**src/rtl/fptd_ctrl_pkg.sv**
```systemverilog
// Shared types for the FPTD section controller.
// Phase encoding matches the Enable pin seen by the section stages.
package fptd_ctrl_pkg;

  typedef enum logic [2:0] {
    IDLE   = 3'd0,
    CLEAR  = 3'd1,
    RUN    = 3'd2,
    REPLAY = 3'd3,
    FLUSH  = 3'd4,
    DONE   = 3'd5
  } seq_state_t;

  localparam logic PHASE_EVEN = 1'b1;
  localparam logic PHASE_ODD  = 1'b0;

endpackage

```
**src/rtl/fptd_sat_counter.sv**
```systemverilog
// Saturating up-counter with synchronous clear.
// Holds at all-ones once reached; clear has priority over increment.
module fptd_sat_counter #(
  parameter int W = 8
) (
  input  logic         clk,
  input  logic         rst,
  input  logic         clr,
  input  logic         inc,
  output logic [W-1:0] count
);

  always_ff @(posedge clk) begin
    if (rst || clr) begin
      count <= '0;
    end else if (inc && (count != '1)) begin
      count <= count + W'(1);
    end
  end

endmodule

```
**src/rtl/fptd_section_sequencer.sv**
```systemverilog
// Phase/clear sequencer for one pipelined FPTD section.
// Replays a phase on razor error, then flushes and reports done.
module fptd_section_sequencer
  import fptd_ctrl_pkg::*;
#(
  parameter int ITER_W     = 6,
  parameter int FLUSH_CYC  = 4,
  parameter int MAX_REPLAY = 3,
  parameter int RCNT_W     = 8
) (
  input  logic              Clock,
  input  logic              Reset,
  input  logic              start,
  input  logic [ITER_W-1:0] num_iter,
  output logic              ready,
  input  logic              Error_current_Alpha,
  input  logic              Error_current_be1,
  output logic              Enable,
  output logic              nClear,
  output logic [ITER_W-1:0] iter_idx,
  output logic [RCNT_W-1:0] replay_count,
  output logic              done,
  output logic              abort
);

  localparam int IRW =
    (MAX_REPLAY > 0) ? $clog2(MAX_REPLAY + 1) : 1;
  localparam int FW =
    (FLUSH_CYC > 1) ? $clog2(FLUSH_CYC) : 1;
  localparam logic [IRW-1:0] IR_MAX =
    IRW'(MAX_REPLAY);
  localparam logic [FW-1:0] FL_LAST =
    FW'(FLUSH_CYC - 1);

  seq_state_t        state_q;
  seq_state_t        state_d;
  logic              enable_d;
  logic              nclear_d;
  logic              done_d;
  logic              abort_d;
  logic              ret_flush;
  logic              ret_flush_d;
  logic [ITER_W-1:0] num_q;
  logic [ITER_W-1:0] num_d;
  logic [ITER_W-1:0] iter_d;
  logic [ITER_W-1:0] iter_nxt;
  logic [FW-1:0]     flush_cnt;
  logic [FW-1:0]     flush_d;
  logic [IRW-1:0]    ir_cnt;
  logic              rc_clr;
  logic              rc_inc;
  logic              ir_clr;
  logic              ir_inc;
  logic              err;

  assign err      = Error_current_Alpha | Error_current_be1;
  assign iter_nxt = iter_idx + ITER_W'(1);

  always_comb begin
    state_d     = state_q;
    enable_d    = Enable;
    nclear_d    = nClear;
    iter_d      = iter_idx;
    done_d      = 1'b0;
    abort_d     = 1'b0;
    num_d       = num_q;
    flush_d     = flush_cnt;
    ret_flush_d = ret_flush;
    rc_clr      = 1'b0;
    rc_inc      = 1'b0;
    ir_clr      = 1'b0;
    ir_inc      = 1'b0;
    unique case (state_q)
      IDLE: begin
        nclear_d = 1'b0;
        enable_d = 1'b0;
        if (start) begin
          iter_d = '0;
          rc_clr = 1'b1;
          ir_clr = 1'b1;
          if (num_iter != '0) begin
            state_d = CLEAR;
            num_d   = num_iter;
          end else begin
            state_d  = DONE;
            done_d   = 1'b1;
            nclear_d = 1'b1;
          end
        end
      end
      CLEAR: begin
        state_d     = RUN;
        enable_d    = PHASE_EVEN;
        nclear_d    = 1'b1;
        ret_flush_d = 1'b0;
        flush_d     = '0;
      end
      RUN, REPLAY, FLUSH: begin
        nclear_d = 1'b1;
        if (err) begin
          if (ir_cnt == IR_MAX) begin
            state_d  = DONE;
            done_d   = 1'b1;
            abort_d  = 1'b1;
            enable_d = 1'b0;
          end else begin
            // Hold the phase so the stage recomputes it.
            state_d = REPLAY;
            rc_inc  = 1'b1;
            ir_inc  = 1'b1;
          end
        end else begin
          enable_d = ~Enable;
          if (!ret_flush) begin
            state_d = RUN;
            if (Enable == PHASE_ODD) begin
              iter_d = iter_nxt;
              ir_clr = 1'b1;
              if (iter_nxt == num_q) begin
                state_d     = FLUSH;
                ret_flush_d = 1'b1;
                flush_d     = '0;
              end
            end
          end else if (flush_cnt == FL_LAST) begin
            state_d  = DONE;
            done_d   = 1'b1;
            enable_d = 1'b0;
          end else begin
            state_d = FLUSH;
            flush_d = flush_cnt + FW'(1);
          end
        end
      end
      DONE: begin
        state_d  = IDLE;
        nclear_d = 1'b0;
        enable_d = 1'b0;
      end
      default: begin
        state_d  = IDLE;
        nclear_d = 1'b0;
        enable_d = 1'b0;
      end
    endcase
  end

  always_ff @(posedge Clock) begin
    if (Reset) begin
      state_q   <= IDLE;
      Enable    <= 1'b0;
      nClear    <= 1'b0;
      iter_idx  <= '0;
      done      <= 1'b0;
      abort     <= 1'b0;
      ready     <= 1'b1;
      num_q     <= '0;
      flush_cnt <= '0;
      ret_flush <= 1'b0;
    end else begin
      state_q   <= state_d;
      Enable    <= enable_d;
      nClear    <= nclear_d;
      iter_idx  <= iter_d;
      done      <= done_d;
      abort     <= abort_d;
      ready     <= (state_d == IDLE);
      num_q     <= num_d;
      flush_cnt <= flush_d;
      ret_flush <= ret_flush_d;
    end
  end

  fptd_sat_counter #(
    .W(RCNT_W)
  ) u_frame_cnt (
    .clk  (Clock),
    .rst  (Reset),
    .clr  (rc_clr),
    .inc  (rc_inc),
    .count(replay_count)
  );

  fptd_sat_counter #(
    .W(IRW)
  ) u_iter_cnt (
    .clk  (Clock),
    .rst  (Reset),
    .clr  (ir_clr),
    .inc  (ir_inc),
    .count(ir_cnt)
  );

endmodule

```
**config.mk**
```make
export PLATFORM = asap7
export DESIGN_NAME = fptd_section_sequencer
export DESIGN_NICKNAME = d
export VERILOG_FILES = /design/src/rtl/fptd_ctrl_pkg.sv /design/src/rtl/fptd_sat_counter.sv /design/src/rtl/fptd_section_sequencer.sv
export SDC_FILE = /design/constraint.sdc
export NUM_CORES = 1
export LEC_CHECK = 0
export BUFFER_PORTS_ARGS = -buffer_cell BUFx4_ASAP7_75t_R
export CAP_MARGIN = 20
export CORE_UTILIZATION = 40
export CORNER = TC
export CTS_BUF_LIST = BUFx2_ASAP7_75t_R
export CTS_CLUSTER_SIZE = 28
export DETAILED_ROUTE_END_ITERATION = 16
export PLACE_DENSITY_LB_ADDON = 0.25
export RECOVER_POWER = 25
export SLEW_MARGIN = 20
export SYNTH_ARGS = -nofsm -noshare
export SYNTH_HDL_FRONTEND = slang
export SYNTH_SLANG_ARGS = --single-unit
```
**constraint.sdc**
```tcl
# times in ps, capacitances in fF
create_clock -name Clock -period 460 [get_ports Clock]
set_clock_uncertainty 15 [all_clocks]
set_input_delay 69 -clock Clock [delete_from_list [all_inputs] [get_ports Clock]]
set_output_delay 69 -clock Clock [all_outputs]
set_load 1 [all_outputs]
```
# Word-level counts from Yosys, hierarchy flattened
# Cells that the tools add are included.
# Widths: inputs -> output; s select.
dict set report totals {
  elab_cells 100
  ff_bits 33
  out_inout_bits 19
}
dict set report classes {
  n_addsub 4
  reduce_logical 16
  n_mux 47
  bitwise 4
  n_eq_ne 17
}
# cell n
set op_table {}
lappend op_table {{$mux 6} 4}
lappend op_table {{$mux 1} 23}
lappend op_table {{$mux 3} 7}
lappend op_table {{$ne 3x3->1 const B} 4}
lappend op_table {{$pmux 6 s2} 1}
lappend op_table {{$mux 2} 5}
lappend op_table {{$ne 2x2->1 const B} 5}
lappend op_table {{$pmux 1 s2} 5}
lappend op_table {{$reduce_and 5->1} 2}
lappend op_table {{$pmux 3 s3} 1}
lappend op_table {{$add 8x1->8 const B} 1}
lappend op_table {{$ne 8x8->1 const B} 1}
lappend op_table {{$add 6x1->6 const B} 1}
lappend op_table {{$eq 3x2->1 const B} 2}
lappend op_table {{$eq 6x6->1} 1}
lappend op_table {{$logic_not 3->1} 2}
lappend op_table {{$reduce_bool 6->1} 1}
lappend op_table {{$reduce_or 3->1} 2}
lappend op_table {{$add 2x1->2 const B} 2}
lappend op_table {{$eq 2x2->1 const B} 2}
lappend op_table {{$pmux 2 s2} 1}
lappend op_table {{$reduce_bool 2->1} 2}
lappend op_table {{$reduce_or 4->1} 1}
lappend op_table {{$eq 3x1->1 const B} 1}
lappend op_table {{other kinds (7)} 11}

# Longest topological paths before layout
# Gate-level depths: netlist of run 1.
dict set report depth {
  ltp_word 8
  depth_mapped 7
  ltp_nobuf 6
}

# Hierarchy
# A second synthesis of run 1 with hierarchy kept.
dict set report hier_totals {
  hier_cells 205
  area_unflattened_um2 25.632
}
# mod area_per_inst_um2 cells_per_inst n_inst
set modules_own_cells {}
lappend modules_own_cells {fptd_section_sequencer 18.998 153 1}
lappend modules_own_cells {{fptd_sat_counter (u_frame_cnt)} 5.336 42 1}
lappend modules_own_cells {{fptd_sat_counter (u_iter_cnt)} 1.298 10 1}

# Worst setup path after synthesis of run 1
# No wires, ideal clock.
dict set report synth_timing {
  path_kind {register to register}
  from {reg state_q[1]}
  to {reg u_frame_cnt.count[6]}
  arrival_ps 258.6
  required_ps 424.8
  setup_slack_ps 166.2
  period_less_slack_ps 293.8
  path_buffers 1
  path_stages_with_launch 8
  path_cell_list {DFFHQNx1 > NAND2x1 > OR2x2 > AO221x1 > BUFx3 > OR4x1 > OAI21x1 > OA211x2}
}
dict set report synth_between {
  elab_chain_cells 4
  elab_cells_between_ends 9
  classes_between {eq/ne (3); mux (2); reduce/logical (4)}
}
# element line
set synth_rtl {}
lappend synth_rtl {{start, declared} fptd_section_sequencer.sv:35} ;# seq_state_t state_q;
lappend synth_rtl {{start signal, assigned} fptd_section_sequencer.sv:161} ;# state_q <= state_d;
lappend synth_rtl {{$eq 3x2->1 / $eq 3x3->1 (equally long branches)} fptd_section_sequencer.sv:73} ;# unique case (state_q)
lappend synth_rtl {{$reduce_or 3->1} fptd_section_sequencer.sv:73}
lappend synth_rtl {{$mux 1} fptd_section_sequencer.sv:73}
lappend synth_rtl {{$logic_and 1x1->1} fptd_sat_counter.sv:16} ;# end else if (inc && (count != '1)) begin
lappend synth_rtl {{end signal, assigned} fptd_sat_counter.sv:17} ;# count <= count + W'(1);
lappend synth_rtl {{end, declared} fptd_sat_counter.sv:10} ;# output logic [W-1:0] count
# Parallel ways exist; a longest one is shown, timed or not.
# A chain may end at the register's enable or synchronous reset.

# Worst setup path after layout of run 1
dict set report layout_timing {
  from {reg iter_idx[0]}
  to {reg state_q[2]}
}
dict set report layout_between {
  elab_chain_cells 7
}
# element line
set layout_rtl {}
lappend layout_rtl {{start, declared} fptd_section_sequencer.sv:20} ;# output logic [ITER_W-1:0] iter_idx,
lappend layout_rtl {{start signal, assigned} fptd_section_sequencer.sv:164} ;# iter_idx <= iter_d;
lappend layout_rtl {{$add 6x1->6} fptd_section_sequencer.sv:57} ;# assign iter_nxt = iter_idx + ITER_W'(1);
lappend layout_rtl {{$eq 6x6->1} fptd_section_sequencer.sv:119} ;# if (iter_nxt == num_q) begin
lappend layout_rtl {{$mux 3} fptd_section_sequencer.sv:119}
lappend layout_rtl {{$mux 3} fptd_section_sequencer.sv:116} ;# if (Enable == PHASE_ODD) begin
lappend layout_rtl {{$mux 3} fptd_section_sequencer.sv:114} ;# if (!ret_flush) begin
lappend layout_rtl {{$mux 3} fptd_section_sequencer.sv:100} ;# if (err) begin
lappend layout_rtl {{$pmux 3 s3} fptd_section_sequencer.sv:73}
# Every way passes these cells.

==> results of run 1 <==
==> worst min-delay path by stage <==
stage,slack [ps],endpoint,startpoint
global placement,49,iter_idx[4],iter_idx[4]
global route,23,iter_idx[1],Reset
floorplan,44,iter_idx[4],iter_idx[4]
CTS,25,iter_idx[1],Reset
detailed placement,49,iter_idx[4],iter_idx[4]
finish,25,iter_idx[1],Reset
==> layout by cell type, fill, tap and decap left out, types with 3 or more instances in the layout <==
master    netlist  routed
DFFHQNx1       33      33
AND3x1          8       8
AOI211x1        3       3
OA21x2         11      11
BUFx2           3       6
INVx1          34      34
XNOR2x2         7       7
AO21x1         11      11
OA211x2        13      13
NOR2x1         14      14
OR3x1          12      12
AOI21x1         7       7
OR4x1           6       6
OR2x2           6       6
NAND2x1        18      18
AND2x2          8       8
BUFx4           0      29
==> stage by stage <==
stage	utilization	worst slack (ps)	instances	hold slack, ps
3_3_place_gp	0.477	150	290	49.2
6_report	0.485	145	297	25.4
5_1_grt	0.485	139	297	22.9
3_5_place_dp	0.477	147	290	49.0
4_1_cts	0.485	145	297	24.9
2_1_floorplan	-	166	209	44.0
==> cells by family after synthesis <==
kind of cell           Yosys count  share of synthesized area
XOR/XNOR                        10                     0.0634
flip-flops                      33                      0.374
AND/OR/NAND/NOR                 76                      0.267
buffers and inverters           40                     0.0798
AO/OA/AOI/OAI                   50                      0.217
==> state kept, by name, indices dropped and copies added, names as in the netlist <==
name / cells
ready: 1
ret_flush: 1
state_q: 3
Enable: 1
abort: 1
num_q: 6
done: 1
iter_idx: 6
nClear: 1
u_iter_cnt.count: 2
u_frame_cnt.count: 8
flush_cnt: 2
==> cell type report <==
class | count | area [um2] | share of cell area
clock inverter | 1 | 0.0583 | 0.00192
sequential | 33 | 9.62 | 0.317
multi-input combinational | 136 | 14.1 | 0.464
clock buffer | 6 | 0.437 | 0.0144
inverter | 34 | 1.49 | 0.0490
timing repair buffer | 29 | 2.96 | 0.0975
tap | 58 | 1.69 | 0.0557
==> per-layer routing <==
metal  share of wire  GRT usage  vias to the layer above
M7                 0          0                        -
M6                 0          0                        0
M5             0.029     0.0183                        0
M4             0.090     0.0265                       17
M3              0.47      0.110                       89
M2              0.41      0.119                      962
M1                 -          -                      754
==> worst max-delay path: cells and delay by family, from the launching register on <==
| family | cells | cell delay (ps) |
|---|---|---|
| flip-flops | 1 | 86 |
| XOR/XNOR | 1 | 14 |
| AO/OA/AOI/OAI | 2 | 51 |
| AND/OR/NAND/NOR | 3 | 137 |
==> where the power goes <==
| part | internal (mW) | switching [mW] |
|---|---|---|
| Clock | 0.0138 | 0.0269 |
| Combinational | 0.0182 | 0.0188 |
| Sequential | 0.0905 | 0.00337 |
| Total | 0.122 | 0.0491 |
==> results.md, run 1 <==
- CP max stage cell: DFFHQNx1
- 1st-pass router iterations: 3
- Clk buf depth: 2
- Ys async rst share: 0
- HP Class: in -> reg
- Gate count after technology mapping: 209
- Max_cap viols: 0
- Synth unique cells: 28
- R2r startpoint: iter_idx[0]
- Slew HR: 0.677
- Final WL: 445 um
- Ys Warns: 1
- Max Freq: 3.17 GHz
- Die area: 101 um2
- R2R cell count: 6
- P per Cell Area: 5650 nW/um2
- DR WL M4: 40 um
- Ant diodes: 0
- Die width: 10.0 um
- Startpoint types: flop
- Critical Path RT: 484 ps
- Final Setup Violations: 0
- Worst r2r dst: state_q[2]
- Clock latency on the worst-skew pair: 50 ps
- Mapped Area: 25.8 um2
- Via count: 1,822
- Hold Vio Cnt, Final: 0
- Hpwl dp: 342 um
- Status: completed
- Ports: 30
- Placed Area: 29.8 um2
- Final Cycle Share: 0.685
- Final Power: 0.172 mW
- Setup tns final: 0 ps
- Static power due to leakage: 28.3 nW
- Remaining DRCs: 0
- Critical path, cell by cell: OR4x1 > OR2x2 > XNOR2x1 > AND4x2 > OA211x2 > OA21x2
- Delay of the slowest critical-path stage: 86 ps
- Root Driver: BUFx2
- Average cell area after synthesis: 0.123 um2
- Worst-Margin Slew: 103 ps
- CTS clk-pin slew, worst paths: 29 ps
- Syn_nets: 220
- CP endpoint kind: flop
- CTS sink cnt: 33
- Min Tclk post-route: 315 ps
- Post-synthesis sequential area ratio: 0.374
- GRT Util Overall: 0.0561
- Initial Utilization: 0.412
- Layout cell share with drive strength beyond 1: 0.347
- Crit path capture: state_q[2]
- Commonest cells post-synth: INVx1, DFFHQNx1, NAND2x1
- Worst reg-to-reg setup slack: 145 ps
- WL M2: 182 um
- First-pass GRT wire length: 711 um
- Die Y: 10.0 um
- Grt total ovfl: 0
- Cts bufs inserted: 5
- # nets final: 250
- Slew Viols, Final: 0
- Crit path from: iter_idx[0]
- Synth Flop Type: DFFHQNx1
- Initial DRC Count: 25
- Peak VDD IR: 0.00136 V
- Final ANT Viol Nets: 0
- Port bufs: 29
- Synth area leader: DFFHQNx1
- Routed len/inst: 1.50 um
- # rows: 29
- Core Region: 62.6 um2
- Post-CTS sizing: 0
- # hold bufs at CTS: 0
- RSZ-0062 raised after global routing: no
- Htree depth: 2
- TritonCTS clock tree: done
- Synthesis-to-layout area growth: 17.8%
- Vias in the first global route: 1,657
- Pin count of the biggest net entering global routing: 17
- Worst path arrival time: 339 ps
- Post-CTS setup buffers: 0
- M3 WL: 209 um
- Gpl congestion: 0.516
- Top-count cell post-synth: INVx1
- Fill count: 321
- Yosys reg bits: 33
- CP Class: reg -> reg
- Critical path peak fanout: 9
- Hold path depth: 2
- Yosys top cell area share: 0.374
- Vias/cell: 6.13
- Cell area after layout: 30.3 um2
- Synth area leaders: DFFHQNx1, NAND2x1, OA211x2, INVx1, NOR2x1
Power figures use the tool's default switching activity.
==> inputs of run 2 (changes only) <==
==> constraint.sdc (replaced) <==
# times in ps, capacitances in fF
create_clock -name Clock -period 280 [get_ports Clock]
set_clock_uncertainty 15 [all_clocks]
set_input_delay 42 -clock Clock [delete_from_list [all_inputs] [get_ports Clock]]
set_output_delay 42 -clock Clock [all_outputs]
set_load 1 [all_outputs]
==> run 2 against run 1 <==
The run now ends with negative setup slack unresolved. Final area is 9.1% higher. Sequential share of layout area is 2.6 points lower. Register-to-register slack worse by 150 ps. Count of clock-buffer cells in the layout is 1 lower. First-iteration DRC count is 20% lower. Die area stayed put. Critical path type unchanged. Largest power group unchanged.
==> results.md, run 2 (synthesis gave the netlist of run 1 again) <==
- Status: complete, but fails checks (was completed)
- Failing checks: negative setup slack
- Worst hold path endpoint: abort (was iter_idx[1])
- 1st-pass router iterations: 4 (was 3)
- Hpwl dp: 372 um (was 342 um)
- Remaining DRCs: 0 (unchanged)
- Commonest cells after routing, fill and taps aside: INVx1, DFFHQNx1, BUFx4 (unchanged)
- GRT Util Overall: 0.0629 (was 0.0561)
- First-pass GRT wire length: 806 um (was 711 um)
- Initial Utilization: 0.412 (unchanged)
- R2R cell count: 6 (unchanged)
- Most common cell after layout, fill and taps aside: INVx1 (unchanged)
- Max Freq: 3.52 GHz (was 3.17 GHz)
- Die width: 10.0 um (unchanged)
- # nets final: 281 (was 250)
- Worst reg-to-reg setup slack: -4 ps (was 145 ps)
- Routed len/inst: 1.47 um (was 1.50 um)
- Final ANT Viol Nets: 0 (unchanged)
- Synthesis-to-layout area growth: 28.5% (was 17.8%)
- R2r startpoint: iter_idx[1] (was iter_idx[0])
- Non-filler instance count after layout: 328 (was 297)
- Ports: 30 (unchanged)
- CTS clk-pin slew, worst paths: 31 ps (was 29 ps)
- Slew Viols, Final: 0 (unchanged)
- Hold Crit Start: Reset (unchanged)
- M4 Track Usage GR: 0.0273 (was 0.0265)
- Die area: 101 um2 (unchanged)
- Pin count of the biggest net entering global routing: 17 (unchanged)
- CTS sink cnt: 33 (unchanged)
- Setup tns final: -4.01 ps (was 0 ps)
- Post-placement setup slack: -10.6 ps (was 147 ps)
- Final Cycle Share: 1.01 (was 0.685)
- Slew HR: 0.676 (was 0.677)
- Layout cell share with drive strength beyond 1: 0.426 (was 0.347)
- GR peak layer: M2 (unchanged)
- Cts bufs inserted: 5 (unchanged)
- CP endpoint kind: flop (unchanged)
- Root Driver: BUFx2 (unchanged)
- Worst setup margin: -4.01 ps (was 145 ps)
- Initial DRC Count: 20 (was 25)
- Htree depth: 2 (unchanged)
- Min Tclk post-route: 284 ps (was 315 ps)
- Vias in the first global route: 1,781 (was 1,657)
- Static power due to leakage: 34.1 nW (was 28.3 nW)
- Max_cap viols: 0 (unchanged)
- Crit path from: iter_idx[1] (was iter_idx[0])
- Via count: 1,921 (was 1,822)
- Final Setup Violations: 1 (was 0)
- Hold path depth: 3 (was 2)
- Port bufs: 29 (unchanged)
- Gpl congestion: 0.521 (was 0.516)
- Startpoint types: flop (unchanged)
- HP Class: in -> reg (unchanged)
- Vias/cell: 5.86 (was 6.13)
- Ant diodes: 0 (unchanged)
- Cell area after layout: 33.1 um2 (was 30.3 um2)
- Peak VDD IR: 0.00178 V (was 0.00136 V)
- Worst-Margin Slew: 104 ps (was 103 ps)
- Clk buf depth: 2 (unchanged)
- CP Class: reg -> reg (unchanged)
- P per Cell Area: 8860 nW/um2 (was 5650 nW/um2)
- Grt total ovfl: 0 (unchanged)
- Worst path arrival time: 311 ps (was 339 ps)
- Critical path peak fanout: 5 (was 9)
- M2 usage: 0.141 (was 0.119)
- Final WL: 481 um (was 445 um)
- Max reg flops: 8 (unchanged)
- TritonCTS clock tree: done (unchanged)
- RSZ-0062 raised after global routing: yes (was no)
- # rows: 29 (unchanged)
- Placed Area: 32.2 um2 (was 29.8 um2)
- Die Y: 10.0 um (unchanged)
- Top Registers: u_frame_cnt.count: 8 flops, iter_idx: 6 flops, num_q: 6 flops (unchanged)
- Clock latency on the worst-skew pair: 53 ps (was 50 ps)
- GRT M3 Usage: 0.119 (was 0.110)
- Inst Count DP: 316 (was 290)
- Critical Path RT: 307 ps (was 484 ps)
- Worst r2r dst: state_q[2] (unchanged)
- Hold Vio Cnt, Final: 0 (unchanged)
- Core Region: 62.6 um2 (unchanged)
- Reg with most FFs: u_frame_cnt.count (unchanged)
run 2: cell count changes in the layout (fill, tap and decap cells not counted):
cell and delta:
AO221x1 -1, AO221x2 +1, BUFx3 +27, INVx4 +1
BUFx2 +2, BUFx6f +1
run 2: per-layer routing:
metal  routed length (um)  vias to the layer above
M1                      -                      814
M2                    205                     1011
M3                    222                       80
M4                     41                       16
M5                     12                        0
M6                      0                        0
M7                      0                        -
run 2: worst max-delay path by stage:
stage,to,slack [ps],cells after the start
2_1_floorplan,u_frame_cnt.count[6],-11,7
3_3_place_gp,state_q[2],-8,6
3_5_place_dp,state_q[2],-11,6
4_1_cts,state_q[2],-4,6
5_1_grt,state_q[2],-10,6
6_report,state_q[2],-4,6
run 2: area by class of cell:
| cell class | instances | area, um2 |
|---|---|---|
| clock inverter | 2 | 0.146 |
| timing repair buffer | 60 | 5.69 |
| tap | 58 | 1.69 |
| fill | 357 | 29.5 |
| multi-input combinational | 136 | 14.1 |
| sequential | 33 | 9.62 |
| inverter | 34 | 1.49 |
| clock buffer | 5 | 0.365 |
run 2: report_power, final:
part	internal, mW	switching (mW)	leakage [nW]
logic	0.0369	0.0335	26.4
clock network	0.0209	0.0487	0.495
registers	0.148	0.00478	7.29
total	0.206	0.0870	34.1
run 2: worst max-delay path, stage by stage, from the launching register on:
cell and delay [ps]:
DFFHQNx1 69, OR4x1 51, OR2x2 32, XNOR2x1 13
AND4x2 44, OA211x2 31, OA21x2 20
run 2: metrics by stage:
stage	util	power [mW]	hold slack, ps
finish	0.529	0.293	4.53
floorplan	-	0.209	44.0
detailed placement	0.514	0.229	47.3
CTS	0.525	0.294	3.07
global placement	0.514	0.229	48.2
global route	0.529	0.302	3.72
run 2: repair_timing:
item / 4_1_cts / 5_1_grt
setup endpoints to repair: 4 / 7
resized for setup: 0 / 1
setup buffers: 1 / 3
hold endpoints to repair: 5 / 0
hold buffers: 1 / 0
pin swaps: 3 / 5
==> inputs of run 3 (changes only) <==
--- a/config.mk
+++ b/config.mk
@@ -5,13 +5,14 @@
 export SDC_FILE = /design/constraint.sdc
 export NUM_CORES = 1
 export LEC_CHECK = 0
-export BUFFER_PORTS_ARGS = -buffer_cell BUFx4_ASAP7_75t_R
+export ABC_AREA = 1
 export CAP_MARGIN = 20
 export CORE_UTILIZATION = 40
 export CORNER = TC
 export CTS_BUF_LIST = BUFx2_ASAP7_75t_R
 export CTS_CLUSTER_SIZE = 28
 export DETAILED_ROUTE_END_ITERATION = 16
+export DONT_BUFFER_PORTS = 1
 export PLACE_DENSITY_LB_ADDON = 0.25
 export RECOVER_POWER = 25
 export SLEW_MARGIN = 20
==> run 3 against run 2 <==
Synthesized cell count rose by 13%. Register-to-register slack got worse by 18 ps. Clock power fell by 2%. The run ends with negative hold slack, negative setup slack unresolved. Sequential power rose by 5%. Final cell count rose by 6.4%. Setup slack got worse by 18 ps. Critical endpoint unchanged. Critical path depth rose by 3. Sequential share of layout area fell by 1.3 points. Global-route usage fell by 0.28 points. Power rose by 13%.
==> results.md, run 3 <==
- Max_cap viols: 0 (unchanged)
- Synth area leader: DFFHQNx1 (unchanged)
- Slew HR: 0.674 (was 0.676)
- Initial Utilization: 0.409 (was 0.412)
- Die Y: 10.5 um (was 10.0 um)
- Gpl congestion: 0.499 (was 0.521)
- Clk buf depth: 2 (unchanged)
- Commonest cells after routing, fill and taps aside: INVx1, BUFx3, DFFHQNx1 (was INVx1, DFFHQNx1, BUFx4)
- Setup tns final: -127 ps (was -4.01 ps)
- Initial DRC Count: 40 (was 20)
- RSZ-0062 raised after global routing: yes (unchanged)
- Synth area leaders: DFFHQNx1, INVx1, NOR2x1, AO21x1, AOI21x1 (was DFFHQNx1, NAND2x1, OA211x2, INVx1, NOR2x1)
- Critical Path RT: 303 ps (was 307 ps)
- Commonest cells post-synth: INVx1, DFFHQNx1, NOR2x1 (was INVx1, DFFHQNx1, NAND2x1)
- Synthesis-to-layout area growth: 20.3% (was 28.5%)
- Util after Layout: 0.492 (was 0.529)
- Static power due to leakage: 32.7 nW (was 34.1 nW)
- Core Region: 70.5 um2 (was 62.6 um2)
- Worst setup margin: -22.3 ps (was -4.01 ps)
- Die area: 110 um2 (was 101 um2)
- Root Driver: BUFx2 (unchanged)
- CTS clk-pin slew, worst paths: 31 ps (about the same)
- CTS sink cnt: 33 (unchanged)
- Yosys reg bits: 33 (unchanged)
- Worst-Margin Slew: 104 ps (about the same)
- Ys Warns: 1 (unchanged)
- Vias/cell: 5.77 (was 5.86)
- Peak VDD IR: 0.00204 V (was 0.00178 V)
- M4 Track Usage GR: 0.0209 (was 0.0273)
- Failing checks: negative hold slack, negative setup slack (was negative setup slack)
- Gate count after technology mapping: 237 (was 209)
- Average cell area after synthesis: 0.122 um2 (was 0.123 um2)
- Status: complete, but fails checks (unchanged)
- Startpoint types: flop (unchanged)
- Ys async rst share: 0 (unchanged)
- CP Class: reg -> reg (unchanged)
- # rows: 31 (was 29)
- Pin count of the biggest net entering global routing: 17 (unchanged)
- Post-synthesis sequential area ratio: 0.333 (was 0.374)
- Yosys top cell area share: 0.333 (was 0.374)
- First-pass GRT wire length: 847 um (was 806 um)
- Final Power: 0.333 mW (was 0.293 mW)
- P per Cell Area: 9580 nW/um2 (was 8860 nW/um2)
- Hold Slack: -37.6 ps (was 4.53 ps)
- M2 usage: 0.125 (was 0.141)
- Max Freq: 3.31 GHz (was 3.52 GHz)
- Grt total ovfl: 0 (unchanged)
- Hpwl dp: 388 um (was 372 um)
- Hold Vio Cnt, Final: 4 (was 0)
- # hold bufs at CTS: 12 (was 1)
- R2R cell count: 9 (was 6)
- # nets final: 298 (was 281)
- Critical path peak fanout: 4 (was 5)
- 1st-pass router iterations: 2 (was 4)
- Htree depth: 2 (unchanged)
- Worst path arrival time: 326 ps (was 311 ps)
- GRT Util Overall: 0.0602 (was 0.0629)
- Syn_nets: 248 (was 220)
- Remaining DRCs: 0 (unchanged)
- Ports: 30 (unchanged)
- Mapped Area: 28.9 um2 (was 25.8 um2)
- Max reg flops: 8 (unchanged)
- Top Registers: u_frame_cnt.count: 8 flops, iter_idx: 6 flops, num_q: 6 flops (unchanged)
- Most common cell after layout, fill and taps aside: INVx1 (unchanged)
- Vias in the first global route: 1,954 (was 1,781)
- Synth unique cells: 34 (was 28)
- Reg with most FFs: u_frame_cnt.count (unchanged)
- GRT M3 Usage: 0.123 (was 0.119)
- Port bufs: 0 (was 29)
- CP endpoint kind: flop (unchanged)
- Final Setup Violations: 10 (was 1)
- Min Tclk post-route: 302 ps (was 284 ps)
- Die width: 10.5 um (was 10.0 um)
- HP Class: in -> reg (unchanged)
- TritonCTS clock tree: done (unchanged)
- Slew Viols, Final: 0 (unchanged)
- Synth Flop Type: DFFHQNx1 (unchanged)
- Ant diodes: 0 (unchanged)
- Routed len/inst: 1.45 um (was 1.47 um)
- Hold path depth: 1 (was 3)
- Final WL: 507 um (was 481 um)
- Clock latency on the worst-skew pair: 51 ps (was 53 ps)
- Final Cycle Share: 1.08 (was 1.01)
- Final ANT Viol Nets: 0 (unchanged)
- Cts bufs inserted: 5 (unchanged)
- Via count: 2,013 (was 1,921)
- GR peak layer: M2 (unchanged)
- Layout cell share with drive strength beyond 1: 0.415 (was 0.426)
- Top-count cell post-synth: INVx1 (unchanged)
run 3: cell count changes in the layout (fill, tap and decap cells not counted), moves of 7 or more:
cell,delta
BUFx2,+10
BUFx4,-29
OAI21x1,+8
OR3x1,-11
INVx2,+7
BUFx3,+8
INVx1,+8
XNOR2x2,-7
AO21x1,+7
run 3: path summary, 6_finish.rpt:
path	start	endpoint	slack, ps
min	Reset	flush_cnt[0]	-38
max reg2reg	iter_idx[2]	state_q[2]	-22
min reg2reg	u_iter_cnt.count[1]	abort	55
max	iter_idx[2]	state_q[2]	-22
run 3: cell families after synthesis:
| family | share of synthesized area |
|---|---|
| AO/OA/AOI/OAI | 0.214 |
| buffers and inverters | 0.106 |
| AND/OR/NAND/NOR | 0.295 |
| XOR/XNOR | 0.0515 |
| flip-flops | 0.333 |
run 3: worst max-delay path: stages (launching register included):
cell      delay [ps]
DFFHQNx2          79
NOR2x2            25
NAND3x2           18
XOR2x1            34
XNOR2x1           31
INVx2             14
NAND2x1           10
AO21x1            25
OR2x2             25
AOI21x1           11
run 3: power by group:
part / internal (mW) / switching [mW] / total (mW)
clock network: 0.0227 / 0.0459 / 0.0685
logic: 0.0494 / 0.0547 / 0.104
registers: 0.152 / 0.00742 / 0.160
run 3: area by class of cell:
class	count	area (um2)
clock buffers	6	0.437
clock inverters	1	0.0583
fillers	395	35.8
inverters	50	2.35
multi-input cells	149	16.3
flip-flops and latches	33	9.64
well taps	62	1.81
repair buffers	48	4.08
run 3: stage by stage:
stage / std cells / setup WS, ps / hold WS, ps / cell area (um2)
floorplan: 237 / -31.8 / 37.8 / 29.0
global placement: 323 / -20.9 / 22.9 / 32.7
detailed placement: 323 / -24.1 / 23.1 / 32.7
CTS: 345 / -22.0 / -39.0 / 34.4
global route: 349 / -34.7 / -41.6 / 34.7
finish: 349 / -22.3 / -37.6 / 34.7
run 3: per-layer routing:
| layer | vias to the layer above | routed length (um) |
|---|---|---|
| M7 | - | 0 |
| M6 | 0 | 0 |
| M5 | 0 | 25 |
| M4 | 30 | 34 |
| M3 | 73 | 251 |
| M2 | 1066 | 197 |
| M1 | 844 | - |
run 3: what timing repair did:
item	in CTS	in global routing
resized for setup	0	2
hold endpoints to repair	14	6
gates cloned	1	0
endpoints found under the setup margin	12	14
pin swaps	6	2
setup buffers	2	4
